`config.mk`:
```
export PLATFORM = asap7
export DESIGN_NAME = wb_arbiter_flat
export DESIGN_NICKNAME = d
export VERILOG_FILES = /design/src/rtl/riscv_pkg.sv /design/src/rtl/wb_arbiter_if.sv /design/src/rtl/wb_arbiter_fifo.sv /design/src/rtl/wb_arbiter.sv /design/src/flat_wrapper.sv
export SDC_FILE = /design/constraint.sdc
export NUM_CORES = 1
export LEC_CHECK = 0
export BUFFER_PORTS_ARGS = -buffer_cell BUFx4_ASAP7_75t_R
export CORE_MARGIN = 1.5
export CORE_UTILIZATION = 60
export CORNER = BC
export CTS_CLUSTER_DIAMETER = 20
export DETAILED_ROUTE_END_ITERATION = 10
export PLACE_DENSITY = 0.94
export SLEW_MARGIN = 30
export SYNTH_ARGS = -nofsm -noshare
export SYNTH_HDL_FRONTEND = slang
export SYNTH_HIERARCHICAL = 1
export SYNTH_MINIMUM_KEEP_SIZE = 0
export SYNTH_SLANG_ARGS = --single-unit
```
`constraint.sdc`:
```
# times in ps, capacitances in fF
create_clock -name clk -period 460 [get_ports clk]
set_input_delay 69 -clock clk [delete_from_list [all_inputs] [get_ports clk]]
set_output_delay 69 -clock clk [all_outputs]
set_load 0.5 [all_outputs]
```
`src/rtl/riscv_pkg.sv`:
```
// Shared register-file types for the writeback slice.
// Holds the data width, the register address width and the request record
// that travels through the long-latency result FIFO.
package riscv_pkg;

  localparam int XLEN       = 32;
  localparam int REG_ADDR_W = 5;
  localparam int REG_COUNT  = 32;

  typedef struct packed {
    logic [REG_ADDR_W-1:0] addr;
    logic [XLEN-1:0]       data;
  } wb_req_t;

endpackage

```
`src/rtl/wb_arbiter_if.sv`:
```
// Writeback bus bundle: single-cycle write, long-latency valid/ready result,
// issue/decode hazard query and the register-file write port.
//
// Handshake: a long-latency result transfers on a rising clock edge where
// lp_valid and lp_ready are both high. lp_ready depends only on registered
// state (never on lp_valid). While lp_valid is high and lp_ready is low the
// producer holds lp_addr/lp_data stable.
interface wb_arbiter_if;
  import riscv_pkg::*;

  logic                  main_wr_en;
  logic [REG_ADDR_W-1:0] main_wr_addr;
  logic [XLEN-1:0]       main_wr_data;
  logic                  lp_valid;
  logic                  lp_ready;
  logic [REG_ADDR_W-1:0] lp_addr;
  logic [XLEN-1:0]       lp_data;
  logic                  issue_valid;
  logic [REG_ADDR_W-1:0] issue_addr;
  logic [REG_ADDR_W-1:0] rs1_addr;
  logic [REG_ADDR_W-1:0] rs2_addr;
  logic [REG_ADDR_W-1:0] rd_addr;
  logic                  stall;
  logic                  write_ctrl;
  logic [REG_ADDR_W-1:0] write_addr;
  logic [XLEN-1:0]       write_data;

  // Pipeline side: drives results, issues and decode addresses.
  modport master (
    output main_wr_en, main_wr_addr, main_wr_data,
    output lp_valid, lp_addr, lp_data,
    output issue_valid, issue_addr,
    output rs1_addr, rs2_addr, rd_addr,
    input  lp_ready, stall, write_ctrl, write_addr, write_data
  );

  // Arbiter side.
  modport slave (
    input  main_wr_en, main_wr_addr, main_wr_data,
    input  lp_valid, lp_addr, lp_data,
    input  issue_valid, issue_addr,
    input  rs1_addr, rs2_addr, rd_addr,
    output lp_ready, stall, write_ctrl, write_addr, write_data
  );

endinterface

```
`src/rtl/wb_arbiter_fifo.sv`:
```
// wb_fifo: small circular buffer of long-latency writeback requests.
// Pointers wrap modulo DEPTH (power of two); count is one bit wider so that
// full and empty are distinguishable. Push while full and pop while empty
// are ignored.
module wb_fifo
  import riscv_pkg::*;
#(
  parameter int DEPTH = 2,
  localparam int PTR_W = $clog2(DEPTH)
) (
  input  logic           clk,
  input  logic           rst,
  input  logic           push,
  input  wb_req_t        push_data,
  input  logic           pop,
  output wb_req_t        head,
  output logic           full,
  output logic           empty,
  output logic [PTR_W:0] count
);

  wb_req_t          mem_q [DEPTH];
  wb_req_t          mem_d [DEPTH];
  logic [PTR_W-1:0] wr_ptr_q, wr_ptr_d;
  logic [PTR_W-1:0] rd_ptr_q, rd_ptr_d;
  logic [PTR_W:0]   count_q, count_d;
  logic             push_ok;
  logic             pop_ok;

  assign full    = (count_q == (PTR_W+1)'(DEPTH));
  assign empty   = (count_q == '0);
  assign count   = count_q;
  assign head    = mem_q[rd_ptr_q];
  assign push_ok = push & ~full;
  assign pop_ok  = pop & ~empty;

  // Next pointers, occupancy and storage contents.
  always_comb begin
    mem_d    = mem_q;
    wr_ptr_d = wr_ptr_q;
    rd_ptr_d = rd_ptr_q;
    count_d  = count_q;
    if (push_ok) begin
      mem_d[wr_ptr_q] = push_data;
      wr_ptr_d        = wr_ptr_q + PTR_W'(1);
    end
    if (pop_ok) begin
      rd_ptr_d = rd_ptr_q + PTR_W'(1);
    end
    case ({push_ok, pop_ok})
      2'b10:   count_d = count_q + (PTR_W+1)'(1);
      2'b01:   count_d = count_q - (PTR_W+1)'(1);
      default: count_d = count_q;
    endcase
  end

  // Control state register with synchronous reset.
  always_ff @(posedge clk) begin
    if (rst) begin
      wr_ptr_q <= '0;
      rd_ptr_q <= '0;
      count_q  <= '0;
    end else begin
      wr_ptr_q <= wr_ptr_d;
      rd_ptr_q <= rd_ptr_d;
      count_q  <= count_d;
    end
  end

  // Storage needs no reset: entries are only read while count is nonzero.
  always_ff @(posedge clk) begin
    mem_q <= mem_d;
  end

endmodule

```
`src/rtl/wb_arbiter.sv`:
```
// wb_arbiter: writeback stage feeding the register file's single write port.
// Single-cycle results always win the port; long-latency results queue in
// wb_fifo and drain whenever the port is free. A 32-entry busy scoreboard
// lets decode stall on RAW/WAW hazards against in-flight long-latency ops.
// Optional feature macro: WB_BYPASS_EN -- when defined, a long-latency result
// arriving with the FIFO empty and the port free is written in the same cycle.
module wb_arbiter
  import riscv_pkg::*;
#(
  parameter int DEPTH = 2,
  localparam int PTR_W = $clog2(DEPTH)
) (
  input logic         clk,
  input logic         rst,
  wb_arbiter_if.slave bus
);

  logic [REG_COUNT-1:0]  busy_q, busy_d;
  logic                  main_valid;
  logic                  lp_ready;
  logic                  lp_fire;
  logic                  bypass;
  logic                  push;
  logic                  pop;
  wb_req_t               push_data;
  wb_req_t               head;
  logic                  full;
  logic                  empty;
  logic [PTR_W:0]        count;
  logic                  busy_clr_en;
  logic [REG_ADDR_W-1:0] busy_clr_addr;
  logic                  wr_ctrl;
  logic [REG_ADDR_W-1:0] wr_addr;
  logic [XLEN-1:0]       wr_data;

  // A write to x0 is not a real write and does not claim the port.
  assign main_valid = bus.main_wr_en & (bus.main_wr_addr != '0);

  // Ready comes from registered occupancy only, forced low during reset.
  assign lp_ready     = ~rst & (count < (PTR_W+1)'(DEPTH));
  assign lp_fire      = bus.lp_valid & lp_ready;
  assign bus.lp_ready = lp_ready;

`ifdef WB_BYPASS_EN
  assign bypass = lp_fire & empty & ~main_valid;
`else
  assign bypass = 1'b0;
`endif

  assign push           = lp_fire & ~bypass & ~full;
  assign push_data.addr = bus.lp_addr;
  assign push_data.data = bus.lp_data;

  wb_fifo #(.DEPTH(DEPTH)) u_fifo (
    .clk       (clk),
    .rst       (rst),
    .push      (push),
    .push_data (push_data),
    .pop       (pop),
    .head      (head),
    .full      (full),
    .empty     (empty),
    .count     (count)
  );

  // Write-port arbitration: main, then bypassed lp result, then FIFO head.
  always_comb begin
    wr_ctrl       = 1'b0;
    wr_addr       = '0;
    wr_data       = '0;
    pop           = 1'b0;
    busy_clr_en   = 1'b0;
    busy_clr_addr = '0;
    if (!rst) begin
      if (main_valid) begin
        wr_ctrl = 1'b1;
        wr_addr = bus.main_wr_addr;
        wr_data = bus.main_wr_data;
      end else if (bypass) begin
        wr_ctrl       = (bus.lp_addr != '0);
        wr_addr       = bus.lp_addr;
        wr_data       = bus.lp_data;
        busy_clr_en   = 1'b1;
        busy_clr_addr = bus.lp_addr;
      end else if (!empty) begin
        pop           = 1'b1;
        wr_ctrl       = (head.addr != '0);
        wr_addr       = head.addr;
        wr_data       = head.data;
        busy_clr_en   = 1'b1;
        busy_clr_addr = head.addr;
      end
    end
  end

  assign bus.write_ctrl = wr_ctrl;
  assign bus.write_addr = wr_addr;
  assign bus.write_data = wr_data;

  // Scoreboard update: clear on retire, then set on issue so set wins.
  always_comb begin
    busy_d = busy_q;
    if (busy_clr_en) begin
      busy_d[busy_clr_addr] = 1'b0;
    end
    if (bus.issue_valid && (bus.issue_addr != '0)) begin
      busy_d[bus.issue_addr] = 1'b1;
    end
  end

  // Scoreboard register with synchronous reset.
  always_ff @(posedge clk) begin
    if (rst) begin
      busy_q <= '0;
    end else begin
      busy_q <= busy_d;
    end
  end

  // Hazard check uses the scoreboard as it stood at the start of the cycle.
  assign bus.stall = ~rst & (busy_q[bus.rs1_addr] | busy_q[bus.rs2_addr] |
                             busy_q[bus.rd_addr]);

endmodule

```
`src/flat_wrapper.sv`:
```
// flat-port wrapper written by rule: the top's interface ports become plain ports
module wb_arbiter_flat import riscv_pkg::*;
#(
  parameter int DEPTH = 2,
  localparam int PTR_W = $clog2(DEPTH)
)
  (clk, rst, bus_main_wr_en, bus_main_wr_addr, bus_main_wr_data, bus_lp_valid, bus_lp_addr, bus_lp_data, bus_issue_valid, bus_issue_addr, bus_rs1_addr, bus_rs2_addr, bus_rd_addr, bus_lp_ready, bus_stall, bus_write_ctrl, bus_write_addr, bus_write_data);
  wb_arbiter_if bus_i ();
  input logic clk;
  input logic rst;
  input wire logic [$bits(bus_i.main_wr_en)-1:0] bus_main_wr_en;
  input wire logic [$bits(bus_i.main_wr_addr)-1:0] bus_main_wr_addr;
  input wire logic [$bits(bus_i.main_wr_data)-1:0] bus_main_wr_data;
  input wire logic [$bits(bus_i.lp_valid)-1:0] bus_lp_valid;
  input wire logic [$bits(bus_i.lp_addr)-1:0] bus_lp_addr;
  input wire logic [$bits(bus_i.lp_data)-1:0] bus_lp_data;
  input wire logic [$bits(bus_i.issue_valid)-1:0] bus_issue_valid;
  input wire logic [$bits(bus_i.issue_addr)-1:0] bus_issue_addr;
  input wire logic [$bits(bus_i.rs1_addr)-1:0] bus_rs1_addr;
  input wire logic [$bits(bus_i.rs2_addr)-1:0] bus_rs2_addr;
  input wire logic [$bits(bus_i.rd_addr)-1:0] bus_rd_addr;
  output wire logic [$bits(bus_i.lp_ready)-1:0] bus_lp_ready;
  output wire logic [$bits(bus_i.stall)-1:0] bus_stall;
  output wire logic [$bits(bus_i.write_ctrl)-1:0] bus_write_ctrl;
  output wire logic [$bits(bus_i.write_addr)-1:0] bus_write_addr;
  output wire logic [$bits(bus_i.write_data)-1:0] bus_write_data;
  assign bus_i.main_wr_en = bus_main_wr_en;
  assign bus_i.main_wr_addr = bus_main_wr_addr;
  assign bus_i.main_wr_data = bus_main_wr_data;
  assign bus_i.lp_valid = bus_lp_valid;
  assign bus_i.lp_addr = bus_lp_addr;
  assign bus_i.lp_data = bus_lp_data;
  assign bus_i.issue_valid = bus_issue_valid;
  assign bus_i.issue_addr = bus_issue_addr;
  assign bus_i.rs1_addr = bus_rs1_addr;
  assign bus_i.rs2_addr = bus_rs2_addr;
  assign bus_i.rd_addr = bus_rd_addr;
  assign bus_lp_ready = bus_i.lp_ready;
  assign bus_stall = bus_i.stall;
  assign bus_write_ctrl = bus_i.write_ctrl;
  assign bus_write_addr = bus_i.write_addr;
  assign bus_write_data = bus_i.write_data;
  wb_arbiter #(.DEPTH(DEPTH)) u_core (.clk(clk), .rst(rst), .bus(bus_i));
endmodule
```
==> flow_summary.json, run 1 <==
{
  "cp.arrival_ps": 292,
  "leakage_nw": 70.4,
  "first_iter_violations": 157,
  "r2r_slack_ps": 168,
  "clk_path_buf_depth": 2,
  "grtUsagem2_pct": 20.8,
  "grt.overflow.total": 0,
  "crit_fanout": 65,
  "cts_tree": "done",
  "cts_setup_buffers": 0,
  "htreeDepth": 3,
  "use_m4_pct": 4.45,
  "worst_pin_slew_ps": 189,
  "gr-usage-m3_pct": 19.7,
  "slowest_stage": "DFFHQNx2",
  "drive_gt1_share_pct": 38.9,
  "hold_viol": 0,
  "synth_area_um2": 96.5,
  "cts.clk_slew.worst_paths_ps": 23,
  "synth_warnings": 34,
  "worstPathRequired_ps": 391,
  "worstHoldPathType": "input port to flip-flop",
  "fmax_ghz": 2.77,
  "firstDrtPassIters": 4,
  "dieHeight_um": 15.7,
  "synth_top_area_share_pct": 33.2,
  "mostFrequentLayoutCell": "BUFx4",
  "layout_setup_ws_ps": 98.7,
  "grt_max_degree": 66,
  "maxSlewHeadroom_pct": 41.0,
  "cts_sinks": 110,
  "syn_inst": 813,
  "hold_buffers": 0,
  "root_buffer": "BUFx4",
  "placed_area_um2": 109,
  "coreArea_um2": 157,
  "hold_start": "bus_lp_data[4]",
  "wl_um": 2050,
  "clock_skew_ps": 3.51,
  "p_per_area_mw_per_mm2": 10200,
  "avgSynthCellArea_um2": 0.119,
  "synth_area_leaders": "DFFHQNx1 33%, OA21x2 11%, NAND2x1 10%",
  "yosys.area.top_type": "DFFHQNx1",
  "busiest_layer": "M2",
  "clk_latency_ps": 50,
  "ys_types": 35,
  "tns_ps": 0,
  "die_width_um": 15.7,
  "startpoint_type": "flip-flop",
  "synth.yosys.seq_area_share_pct": 33.2,
  "vias_per_cell": 7.22,
  "rsz0062_at_grt": "no",
  "synthArstFlopShare_pct": 0,
  "std_cell_rows": 46,
  "max_stage_delay_ps": 62,
  "numCtsBuffers": 9,
  "cap_violations": 0,
  "wl_per_cell_um": 2.02,
  "syn_nets": 912,
  "preCtsSetupSlack_ps": 113,
  "peakVddDrop_uv": 3420,
  "critPathLaunch": "u_core/u_fifo/rd_ptr_q$_SDFFE_PP0P_",
  "maxSlewViolCount": 0,
  "ys.flop_type": "DFFHQNx1",
  "final.fill_count": 814,
  "cts_resized": 0,
  "synth-seq-cells": 110,
  "ios": 139,
  "setup.worst_path.end_class": "primary output",
  "status": "complete, no violations",
  "die-area_um2": 246,
  "portBuffers": 138,
  "drc": 0,
  "initial_core_util_pct": 61.5,
  "path_cells": "BUFx3 -> NAND2x1 -> OA21x2 -> AO22x1 -> BUFx4",
  "antenna_cells": 0,
  "setup_viol": 0,
  "most-common-layout-cells": "147 x BUFx4, 115 x NAND2x1, 109 x DFFHQNx1",
  "path_class": "flip-flop to primary output",
  "vias": 7317,
  "grt_use_total_pct": 10.0,
  "ant_nets": 0,
  "grt_pass1_wl_um": 3230,
  "period_minus_slack_ps": 361,
  "grt_pass1_vias": 6689,
  "timing.final.crit_share_pct": 78.5,
  "dp_hpwl_um": 1590,
  "final_nets": 1016,
  "area_growth_pct": 14.9,
  "gp_congestion": 0.584,
  "r2r_start": "u_core/u_fifo/count[1]$_SDFFE_PP0P_",
  "final_area_um2": 111,
  "fin_util_pct": 70.7
}
==> worst paths after layout <==
| check | end | depth (start not counted) |
|---|---|---|
| max | bus_write_data[14] | 5 |
| min | u_core/u_fifo/mem_q[41]$_DFFE_PP_ | 2 |
| max reg2reg | u_core/u_fifo/mem_q[9]$_DFFE_PP_ | 10 |
| min reg2reg | u_core/busy_q[0]$_SDFF_PP0_ | 2 |
==> layout make-up <==
cell class	instances	area, um^2	area share [%]
clock buffer	13	1.90	1.71
inverter	94	4.18	3.77
tap	92	2.68	2.42
clock inverter	3	0.248	0.224
multi-input combinational	558	55.1	49.7
timing repair buffer	144	14.7	13.3
sequential	110	32.1	28.9
==> stage by stage <==
step | cells | hold slack [ps] | power (W)
after CTS | 1014 | 34.4 | 0.00113
after global placement | 998 | 41.9 | 0.000908
after floorplan | 813 | 40.2 | 0.000852
after global routing | 1014 | 32.5 | 0.00117
final | 1014 | 35.8 | 0.00113
after detailed placement | 998 | 42.0 | 0.000914
==> where the power goes <==
part	leakage (nW)	switching [W]	internal [W]	total, W
clock	1.82	0.000121	0.000112	0.000233
combinational	51.6	0.000143	0.000211	0.000354
sequential	17.0	0.0000604	0.000487	0.000547
total	70.4	0.000324	0.000810	0.00113
==> sequential cells by signal, summed over array words and instances (netlist names) <==
register / count
u_core/u_fifo/wr_ptr_q: 1
u_core/busy_q: 32
u_core/u_fifo/rd_ptr_q: 1
u_core/u_fifo/mem_q: 74
u_core/u_fifo/count: 2
==> worst max-delay path: cells and delay by family (launching register included) <==
| kind | cells | cell delay (ps) |
|---|---|---|
| AO/OA/AOI/OAI | 2 | 37 |
| buffers and inverters | 2 | 68 |
| flip-flops | 1 | 62 |
| AND/OR/NAND/NOR | 1 | 36 |
==> routing by layer <==
metal,wire length [um],part of all wire [%]
M3,967,47
M6,0,0
M7,0,0
M4,275,13
M2,696,34
M5,109,5.3
==> synthesized netlist by cell type (all sizes together), types with 3 or more instances <==
library cell	instances
OR3	25
AO22	32
AOI21	10
OR5	3
AOI211	3
OA21	103
AND2	19
NOR2	69
DFFHQN	110
AND3	18
NAND2	115
INV	94
AND4	10
AO32	5
BUF	51
OR4	10
OA211	37
AO21	88
==> logic make-up (layout without fill, tap and decap cells) <==
group                     Yosys count  after routing  share of synthesized area, %
and+or+nand+nor                   273            273                          25.4
xor gates and xnor gates            1              1                         0.166
DFF                               110            110                          33.2
AOI/OAI and AO/OA                 284            284                          31.5
buffers and inverters             145            254                          9.69
(Power assumes the default switching activity.)
==> run 2: changes to the inputs <==
Settings changed: CORE_UTILIZATION 60 to 57, PLACE_DENSITY 0.94 to 0.9.
Clock period 460 ps to 370 ps, I/O delays scaled along.
==> run 2 against run 1 <==
Against the previous run:
- sequential cell count unchanged
- clock power up 16%
- non-clock buffer count up 2
- critical endpoint is now bus_write_ctrl
- first-iteration DRC count rose by 54%
==> flow_summary.json, run 2 (same netlist as run 1, synthesis figures left out) <==
{
  "ant_nets": 0,
  "p_per_area_mw_per_mm2": 12500,
  "grt_max_degree": 45,
  "path_class": "flip-flop to primary output",
  "numCtsBuffers": 9,
  "layout_setup_ws_ps": 40.1,
  "rsz0062_at_grt": "no",
  "root_buffer": "BUFx4",
  "die_width_um": 16.0,
  "dieHeight_um": 16.0,
  "ios": 139,
  "clk_path_buf_depth": 2,
  "htreeDepth": 3,
  "clock_skew_ps": 3.37,
  "maxSlewViolCount": 0,
  "first_iter_violations": 242,
  "setup.worst_path.end_class": "primary output",
  "hold_viol": 0,
  "wl_per_cell_um": 2.02,
  "cap_violations": 0,
  "gp_congestion": 0.575,
  "cts_tree": "done",
  "leakage_nw": 70.6,
  "area_growth_pct": 15.1,
  "largest_reg_flops": 74,
  "regMostFlops": "u_core/u_fifo/mem_q",
  "worst_pin_slew_ps": 142,
  "startpoint_type": "flip-flop",
  "maxSlewHeadroom_pct": 55.7,
  "dp_hpwl_um": 1570,
  "crit_fanout": 32,
  "final_nets": 1018,
  "setup_viol": 0,
  "cts_setup_buffers": 0,
  "vias_per_cell": 7.28,
  "clk_latency_ps": 50,
  "cp.arrival_ps": 274,
  "tns_ps": 0,
  "grt_pass1_wl_um": 3220,
  "coreArea_um2": 164,
  "worstPathRequired_ps": 315,
  "hold_buffers": 0,
  "die-area_um2": 256,
  "vias": 7412,
  "fin_util_pct": 67.5,
  "hold_ws_ps": 21.8,
  "firstDrtPassIters": 4,
  "drc": 0,
  "drive_gt1_share_pct": 39.1,
  "portBuffers": 138,
  "cts_sinks": 110,
  "peakVddDrop_uv": 4080,
  "period_minus_slack_ps": 330,
  "most-common-layout-cells": "147 x BUFx4, 115 x NAND2x1, 109 x DFFHQNx1",
  "std_cell_rows": 47,
  "timing.final.crit_share_pct": 89.2,
  "cts_resized": 0,
  "cts.clk_slew.worst_paths_ps": 24,
  "worstHoldPathType": "input port to flip-flop",
  "grt.overflow.total": 0,
  "mostFrequentLayoutCell": "BUFx4",
  "preCtsSetupSlack_ps": 70.4,
  "status": "complete, no violations",
  "grt_pass1_vias": 6792,
  "wl_um": 2060,
  "antenna_cells": 0,
  "grt_use_total_pct": 9.41,
  "fmax_ghz": 3.03,
  "initial_core_util_pct": 58.7
}
## run 2: cell types whose count changed in the layout (fill, tap and decap cells not counted)
| cell | delta |
|---|---|
| BUFx12 | -2 |
| INVx3 | -1 |
| BUFx4f | +2 |
| INVx5 | +1 |
| BUFx6f | +2 |
## run 2: report_power, final
group          switching [W]  internal [W]
registers          0.0000751      0.000605
clock network       0.000153      0.000117
logic               0.000177      0.000263
total               0.000405      0.000985
## run 2: routing by layer
metal / wire [um] / vias up / track usage (%)
M1: - / 2978 / -
M2: 723 / 3884 / 20.1
M3: 930 / 446 / 17.3
M4: 260 / 104 / 4.10
M5: 141 / 0 / 4.67
M6: 0 / 0 / 0
M7: 0 / - / 0
## run 2: layout make-up
type	count	area, um^2
Clock buffer	13	1.66
Fill cell	870	53.4
Tap cell	94	2.74
Sequential cell	110	32.1
Multi-Input combinational cell	558	55.1
Timing Repair Buffer	146	15.0
Clock inverter	3	0.277
Inverter	94	4.18
## run 2: per-stage QoR
stage | power, W | instance area (um^2) | std cells
floorplan | 0.00106 | 96.5 | 813
global placement | 0.00113 | 109 | 1002
detailed placement | 0.00114 | 109 | 1002
CTS | 0.00139 | 111 | 1018
global route | 0.00143 | 111 | 1018
finish | 0.00139 | 111 | 1018
## run 2: final timing paths
check / endpoint / slack (ps) / depth (start not counted) / start
max: bus_write_ctrl / 40 / 7 / u_core/u_fifo/rd_ptr_q$_SDFFE_PP0P_
min: u_core/u_fifo/mem_q[39]$_DFFE_PP_ / 22 / 2 / bus_lp_data[2]
max reg2reg: u_core/u_fifo/mem_q[33]$_DFFE_PP_ / 90 / 10 / u_core/u_fifo/count[1]$_SDFFE_PP0P_
min reg2reg: u_core/busy_q[0]$_SDFF_PP0_ / 43 / 2 / u_core/busy_q[0]$_SDFF_PP0_
## run 2: worst max-delay path, cell delays in order, from the launching register on
cell	delay, ps
DFFHQNx2	88
NAND2x1	26
OA21x2	29
OR3x1	19
INVx1	9
AO21x1	17
AOI21x1	9
BUFx4	21
==> run 3: changes to the inputs <==
==> constraint.sdc (replaced) <==
# times in ps, capacitances in fF
create_clock -name clk -period 370 [get_ports clk]
set_input_delay 74 -clock clk [delete_from_list [all_inputs] [get_ports clk]]
set_output_delay 74 -clock clk [all_outputs]
set_load 0.5 [all_outputs]
==> run 3 against run 2 <==
Against the previous run:
- global-route usage increased by 0.21 points
- sequential power about the same
- sequential share of layout area hardly changed
- clock skew is 0.20 ps lower
- final cell count barely moved
- first-iteration DRC count grew 3.3%
- critical path type is now input port to primary output
- highest routed layer unchanged
==> flow_summary.json, run 3 (same netlist as run 1, synthesis figures left out) <==
{
  "status": "complete, no violations",
  "antenna_cells": 0,
  "drive_gt1_share_pct": 39.1,
  "worstHoldPathType": "input port to flip-flop",
  "p_per_area_mw_per_mm2": 12400,
  "crit_family": "compound AO/OA/AOI/OAI gates",
  "maxSlewViolCount": 0,
  "grt_pass1_vias": 6877,
  "setup_viol": 0,
  "ios": 139,
  "die-area_um2": 256,
  "wl_um": 2080,
  "min_path_cells": 2,
  "cts_sinks": 110,
  "p_switching_w": 0.000396,
  "fmax_ghz": 2.96,
  "grt.overflow.total": 0,
  "clkPwrFrac_pct": 18.7,
  "first_iter_violations": 250,
  "p_total_w": 0.00138,
  "crit_cells": 9,
  "cap_violations": 0,
  "p_seq_share_pct": 49.4,
  "drc": 0,
  "gp_congestion": 0.582,
  "grt_use_total_pct": 9.62,
  "clk_latency_ps": 49,
  "wl_per_cell_um": 2.04,
  "root_buffer": "BUFx4",
  "pwr-share-comb_pct": 32.0,
  "final.fill_count": 872,
  "slowest_stage": "BUFx4",
  "area_growth_pct": 15.1,
  "path_cells": "BUFx4 -> NAND2x1 -> OA211x2 -> OA21x2 -> OR4x1 -> OA211x2 -> AO21x1 -> OA31x2 -> BUFx4",
  "initial_core_util_pct": 58.7,
  "mostFrequentLayoutCell": "BUFx4",
  "numCtsBuffers": 9,
  "final_nets": 1020,
  "tns_ps": 0,
  "grt_max_degree": 36,
  "timing.final.crit_share_pct": 91.3,
  "cts_tree": "done",
  "critPathLaunch": "bus_rd_addr[0]",
  "regMostFlops": "u_core/u_fifo/mem_q",
  "cts_setup_buffers": 0,
  "startpoint_type": "input port",
  "cts_resized": 0,
  "rsz0062_at_grt": "no",
  "max_stage_delay_ps": 30,
  "worst_pin_slew_ps": 98.0,
  "r2r_start": "u_core/u_fifo/count[1]$_SDFFE_PP0P_",
  "leakage_nw": 70.4,
  "cp.arrival_ps": 264,
  "hold_start": "rst",
  "cts.clk_slew.worst_paths_ps": 22,
  "std_cell_rows": 47,
  "vias_per_cell": 7.19,
  "reg2regPathDepth": 10,
  "dp_hpwl_um": 1610,
  "hold_buffers": 0,
  "cp_num_buf_inv": 2,
  "worstPathRequired_ps": 296,
  "largest_reg_flops": 74,
  "period_minus_slack_ps": 338,
  "vias": 7327,
  "switching_share_pct": 28.8,
  "intPower_w": 0.000982,
  "htreeDepth": 3,
  "die_width_um": 16.0,
  "setup.worst_path.end_class": "primary output",
  "ant_nets": 0,
  "portBuffers": 138,
  "clock_skew_ps": 3.17,
  "peakVddDrop_uv": 3370,
  "hold_viol": 0,
  "crit_fanout": 27,
  "most-common-layout-cells": "147 x BUFx4, 115 x NAND2x1, 109 x DFFHQNx1",
  "clk_path_buf_depth": 2,
  "grt_pass1_wl_um": 3290,
  "dieHeight_um": 16.0,
  "firstDrtPassIters": 4,
  "maxSlewHeadroom_pct": 69.4,
  "coreArea_um2": 164,
  "path_class": "input port to primary output"
}
[run 3: final timing paths]
| kind | endpoint | slack [ps] |
|---|---|---|
| worst max-delay path | bus_stall | 32 |
| worst min-delay path | u_core/u_fifo/count[0]$_SDFFE_PP0P_ | 38 |
| worst max register to register | u_core/u_fifo/mem_q[19]$_DFFE_PP_ | 90 |
| worst min register to register | u_core/busy_q[0]$_SDFF_PP0_ | 42 |
[run 3: layer usage]
metal	track usage, %	wire length, um	share of wire [%]
M7	0	0	0
M6	0	0	0
M5	3.82	113	5.4
M4	4.14	257	12
M3	18.3	961	46
M2	20.8	748	36
[run 3: metrics by stage]
stage          std cells  util (%)  hold WS, ps  worst slack (ps)  instance area [um^2]
6_report            1019      67.5         38.3              32.2                   111
3_3_place_gp        1004      66.4         41.6              34.7                   109
3_5_place_dp        1004      66.4         41.5              33.5                   109
4_1_cts             1019      67.5         36.6              32.9                   111
5_1_grt             1019      67.5         35.1              24.2                   111
2_1_floorplan        813         -         40.2              73.5                  96.5
[run 3: area by class of cell]
type | count | area, um^2 | area share (%)
Timing Repair Buffer | 148 | 15.1 | 13.6
Multi-Input combinational cell | 558 | 55.1 | 49.6
Clock inverter | 2 | 0.146 | 0.131
Sequential cell | 110 | 32.1 | 28.9
Inverter | 94 | 4.18 | 3.77
Clock buffer | 13 | 1.66 | 1.50
Tap cell | 94 | 2.74 | 2.47
[run 3: worst reg2reg max path: cells and delay by family (launching register included)]
| family | cells | stage delay [ps] |
|---|---|---|
| buf+inv | 5 | 89 |
| simple gates | 3 | 69 |
| compound gates | 2 | 61 |
| flops | 1 | 55 |
[run 3: power by group through the flow]
stage	sequential [W]	combinational [W]	clock [W]
2_1_floorplan	0.000691	0.000367	0
3_3_place_gp	0.000696	0.000434	0
3_5_place_dp	0.000699	0.000438	0
4_1_cts	0.000681	0.000440	0.000259
5_1_grt	0.000686	0.000462	0.000271
6_report	0.000680	0.000441	0.000258
